`src/rtl/fallthrough_small_fifo.sv`:
```
// Small fallthrough FIFO: dout always shows the head entry while !empty.
module fallthrough_small_fifo #(
    parameter int unsigned WIDTH          = 72,
    parameter int unsigned MAX_DEPTH_BITS = 2
) (
    input  logic             clk,
    input  logic             reset,
    input  logic [WIDTH-1:0] din,
    input  logic             wr_en,
    input  logic             rd_en,
    output logic [WIDTH-1:0] dout,
    output logic             full,
    output logic             nearly_full,
    output logic             empty
);

    localparam int unsigned DEPTH = 1 << MAX_DEPTH_BITS;

    logic [WIDTH-1:0]          mem [DEPTH];
    logic [MAX_DEPTH_BITS-1:0] wr_ptr_q, rd_ptr_q;
    logic [MAX_DEPTH_BITS:0]   depth_q;
    logic                      do_wr, do_rd;

    assign do_wr       = wr_en && !full;
    assign do_rd       = rd_en && !empty;
    assign full        = depth_q == (MAX_DEPTH_BITS+1)'(DEPTH);
    assign nearly_full = depth_q >= (MAX_DEPTH_BITS+1)'(DEPTH - 1);
    assign empty       = depth_q == '0;
    assign dout        = mem[rd_ptr_q];

    always_ff @(posedge clk) begin
        if (do_wr) begin
            mem[wr_ptr_q] <= din;
        end
    end

    always_ff @(posedge clk) begin
        if (!reset) begin
            wr_ptr_q <= '0;
            rd_ptr_q <= '0;
            depth_q  <= '0;
        end else begin
            if (do_wr) wr_ptr_q <= wr_ptr_q + 1'b1;
            if (do_rd) rd_ptr_q <= rd_ptr_q + 1'b1;
            if (do_wr && !do_rd)      depth_q <= depth_q + 1'b1;
            else if (!do_wr && do_rd) depth_q <= depth_q - 1'b1;
        end
    end

endmodule

```
`config.mk`:
```
export PLATFORM = ihp-sg13g2
export DESIGN_NAME = fallthrough_small_fifo
export DESIGN_NICKNAME = d
export VERILOG_FILES = /design/src/rtl/fallthrough_small_fifo.sv
export SDC_FILE = /design/constraint.sdc
export NUM_CORES = 1
export LEC_CHECK = 0
export ABC_AREA = 0
export BUFFER_PORTS_ARGS = -buffer_cell sg13g2_buf_1
export CORE_MARGIN = 24
export CORE_UTILIZATION = 60
export CTS_BUF_LIST = sg13g2_buf_16
export DETAILED_ROUTE_END_ITERATION = 10
export PLACE_DENSITY = 0.95
export SYNTH_ARGS = -nofsm -noshare
export SYNTH_HDL_FRONTEND = slang
export SYNTH_SLANG_ARGS = --single-unit
export TNS_END_PERCENT = 100
```
`constraint.sdc`:
```
create_clock -name clk -period 2.85 [get_ports clk]
set_input_delay 0.57 -clock clk [delete_from_list [all_inputs] [get_ports clk]]
set_output_delay 0.57 -clock clk [all_outputs]
set_load 0.05 [all_outputs]
```
# Yosys cells after proc, flatten, opt, wreduce, memory -nomap -nowiden
# Memory sizes are Yosys's and may differ from the RTL's. A register that Yosys moved wholly into a read port is not among the register bits.
# Index checks and enable logic that the tools add are counted.
[word_totals]
register_bits = 7
ramBits = 288
in_bits = 76
output_inout_bits = 75
elab_cells = 26
n_memories = 1
[op_classes]
addsub = 4
order_cmp = 1
eq_ne = 1
mux = 6
n_reduce_logical = 10
[memory_table]
columns = ["memory", "words", "width", "rd", "rd_clocked_by_memory_dff", "wr", "line_no", "rtl"]
rows = [
  ["mem", 4, 72, 1, 1, 1, "19", "logic [WIDTH-1:0] mem [DEPTH];"],
]
[op_table]
columns = ["cell", "n"]
rows = [
  ["two-way mux 3 bit", 2],
  ["adder 2 x 1 -> 2 bit (second input constant)", 2],
  ["logical AND 1 bit", 4],
  ["logical NOT 1 bit", 4],
  ["two-way mux 2 bit", 2],
  ["adder 3 x 1 -> 3 bit (second input constant)", 1],
  ["equality test 3 bit (second input constant)", 1],
  ["greater-or-equal comparator 3 x 2 -> 1 bit (second input constant)", 1],
  ["logical NOT 3 bit", 1],
  ["subtractor 3 x 1 -> 3 bit (second input constant)", 1],
  ["two-way mux 1 bit", 2],
  ["nonzero test 2 bit", 1],
]

# Logic depth before layout (Yosys ltp)
[logic_depth]
ltp_word = 7
mapped_depth = 8
mapped_depth_nobuf = 4

# Least setup slack after synthesis
# OpenSTA, ideal clock, no wires.
[synth_path]
kind = "reg-to-output"
startpoint = "register with a tool-made name"
endpoint = "output dout[0]"
arrival_time_ns = 0.914
required_time_ns = 2.280
setup_slack_ns = 1.366
stages_incl_launch_ff = 4
n_path_buf = 2
cell_sequence = "dfrbpq_1 > buf_2 > buf_2 > mux4_1"
[synth_lines]
columns = ["item", "line_no", "rtl"]
rows = [
  ["to (decl)", "11", "output logic [WIDTH-1:0] dout,"],
]

==> results.toml <==
[logic_synthesis]
synth_top_area_cell = "dfrbpq_1"
netlist_instances = 758
synth_seq_cells = 297
syn_avg_cell_area_um2 = 32.06
synth_ff_type = "dfrbpq_1"
synth_area_leaders = "dfrbpq_1 (60%), mux2_1 (22%), mux4_1 (11%), buf_16 (3.0%), buf_8 (1.7%)"
synth.top_cell.area_share = 0.5987
syn_area_mm2 = 0.02430
synthTopCellsByCount = "dfrbpq_1 (297), mux2_1 (289), mux4_1 (72)"
yosysMostFrequentCell = "dfrbpq_1"
yosysSeqAreaShare = 0.5987
yosysUniqueCellTypes = 29
yosys_warnings = 1

[critical_path]
r2r-start = "depth_q[0]"
cp_slowest_cell = "dfrbpq_1"
crit_top_cell = "buf_1"
cp.required_ps = 2280
end_kind = "primary output"
slowest_delay_ps = 350
critPathKind = "reg -> out"
crit_fanout = 8
crit_family = "buffers and inverters"
worst-path-buf-inv = 3
start_kind = "flip-flop"
critPathArrivalTime_ps = 1630
crit_chain = "buf_2 -> buf_1 -> mux4_1 -> buf_1"

[drt]
antenna_left = 0
wl_metal4_um = 543
drc = 0
dr.pass1.iters = 4
post_drt_wl_per_cell_um = 33.22
metal3_length_um = 17870
totalWireLength_um = 42360
viasPerCell = 5.904
drtIter0Drc = 380
vias = 7527
metal2_length_um = 23940

[timing]
hold_ws_ps = 314.5
clock-skew-final_ps = 4.296
tightest_slew_ps = 408.0
final_hold_viol_count = 0
slew_violations = 0
finalSetupViolCount = 0
rsz0062_at_grt = "false"
slew_headroom = 0.8373
min_period_ps = 2203
finalSetupTns_ps = 0
fin_crit_sh = 0.7729
fmax_ghz = 0.4540
drv_fanout = 0

[clocking]
cts.sinks = 297
cts_tree = "done"
clock_latency_ps = 260
ctsResizeCount = 0
numCtsBuffers = 47
htreeDepth = 3
cts_post_setup_buffers_inserted = 0
cts-root-buf = "buf_16"
path_clk_slew_ps = 20
hold_buffers = 0
clk_path_buf_depth = 3

[layout]
fill_cells = 1457
final_layout_size_suffix_gt1_frac = 0.05725
antenna_cells = 0
fin_cells = 1275
multi_input_area_mm2 = 0.008408
synthToLayoutAreaGrowth_pct = 19.66
final-seq-area_mm2 = 0.01455
finalNetCount = 1349

[place]
portBuffers = 150
placed_cells = 1224
dp_hpwl_um = 31850
gp_congestion = 0.5352

[pwr]
ir_worst_vdd_mv = 15.00
p_leak_nw = 894.5
powerDensity_mw_per_mm2 = 461.1

[min_path]
hold_start = "mem[3][44]"
min_path_type = "reg -> reg"

[die]
start_util = 0.6147
coreArea_mm2 = 0.03953
rows = 52
nWellTaps = 0
die_width_um = 249.3
ios = 151
die_h_um = 249.3
die_area_mm2 = 0.06213

[global_routing]
grt_pass1_vias = 8475
grt_max_degree = 9
overflow = 0
grt_first_pass_wirelength_um = 64680
antenna_found_initial = 0
grt_usage = 0.09004

[flow_run]
maxCapViolCount = 0

[outcome]
status = "finished clean"
## cells in the final DEF (no fill, tap or decap), drive strengths merged, types with 6 or more instances in the layout
cell	Yosys	layout
buf	53	273
dfrbpq	297	297
inv	5	6
mux2	289	289
mux4	72	72
nor2	9	9
tiehi	1	297
## path summary, 6_finish.rpt
path / endpoint / cells past startpoint / slack [ps]
worst max-delay path: dout[19] / 4 / 650
worst min-delay path: mem[3][44] / 1 / 310
worst max register to register: mem[3][27] / 6 / 950
worst min register to register: mem[3][44] / 1 / 310
## where the power goes
| group | internal (mW) | switching (mW) |
|---|---|---|
| logic | 0.973 | 0.949 |
| clock network | 2.55 | 1.22 |
| registers | 7.25 | 0.472 |
| total | 10.8 | 2.64 |
## metal layers
| layer | global-route usage | part of all wire | up-vias |
|---|---|---|---|
| Metal1 | - | - | 3894 |
| Metal3 | 0.1368 | 0.42 | 103 |
| Metal5 | 0 | 0 | - |
| Metal4 | 0.0006282 | 0.013 | 0 |
| Metal2 | 0.2328 | 0.57 | 3530 |
## logic make-up after synthesis
logic type | count (synthesis) | share of synthesized area
other | 1 | 0.0002986
buffers and inverters | 58 | 0.05502
DFF | 297 | 0.5987
muxes | 361 | 0.3287
and+or+nand+nor | 29 | 0.01180
AOI/OAI and AO/OA | 9 | 0.003733
xor gates and xnor gates | 3 | 0.001792
## state kept, by name, indices dropped and copies added (netlist names), named ones only
name      cells
rd_ptr_q      2
depth_q       3
wr_ptr_q      2
mem         288
## through the flow
stage | power (mW) | cell area (um2) | utilization | worst slack [ps]
2_1_floorplan | 9.154 | 26450 | - | 1366
3_3_place_gp | 9.535 | 26810 | 0.6781 | 806.4
3_5_place_dp | 9.646 | 26810 | 0.6781 | 747.8
4_1_cts | 13.44 | 29080 | 0.7356 | 600.2
5_1_grt | 13.81 | 29080 | 0.7356 | 524.6
6_report | 13.41 | 29080 | 0.7356 | 647.2
## cell type report
cell class                      count  share of cell area
Tie cell                          297             0.07412
Multi-Input combinational cell    402              0.2891
Sequential cell                   297              0.5003
Inverter                            5           0.0009359
Clock inverter                      1           0.0001872
Timing Repair Buffer              223             0.05728
Clock buffer                       50             0.07799
Note: power is estimated with default switching activity, not from simulation.
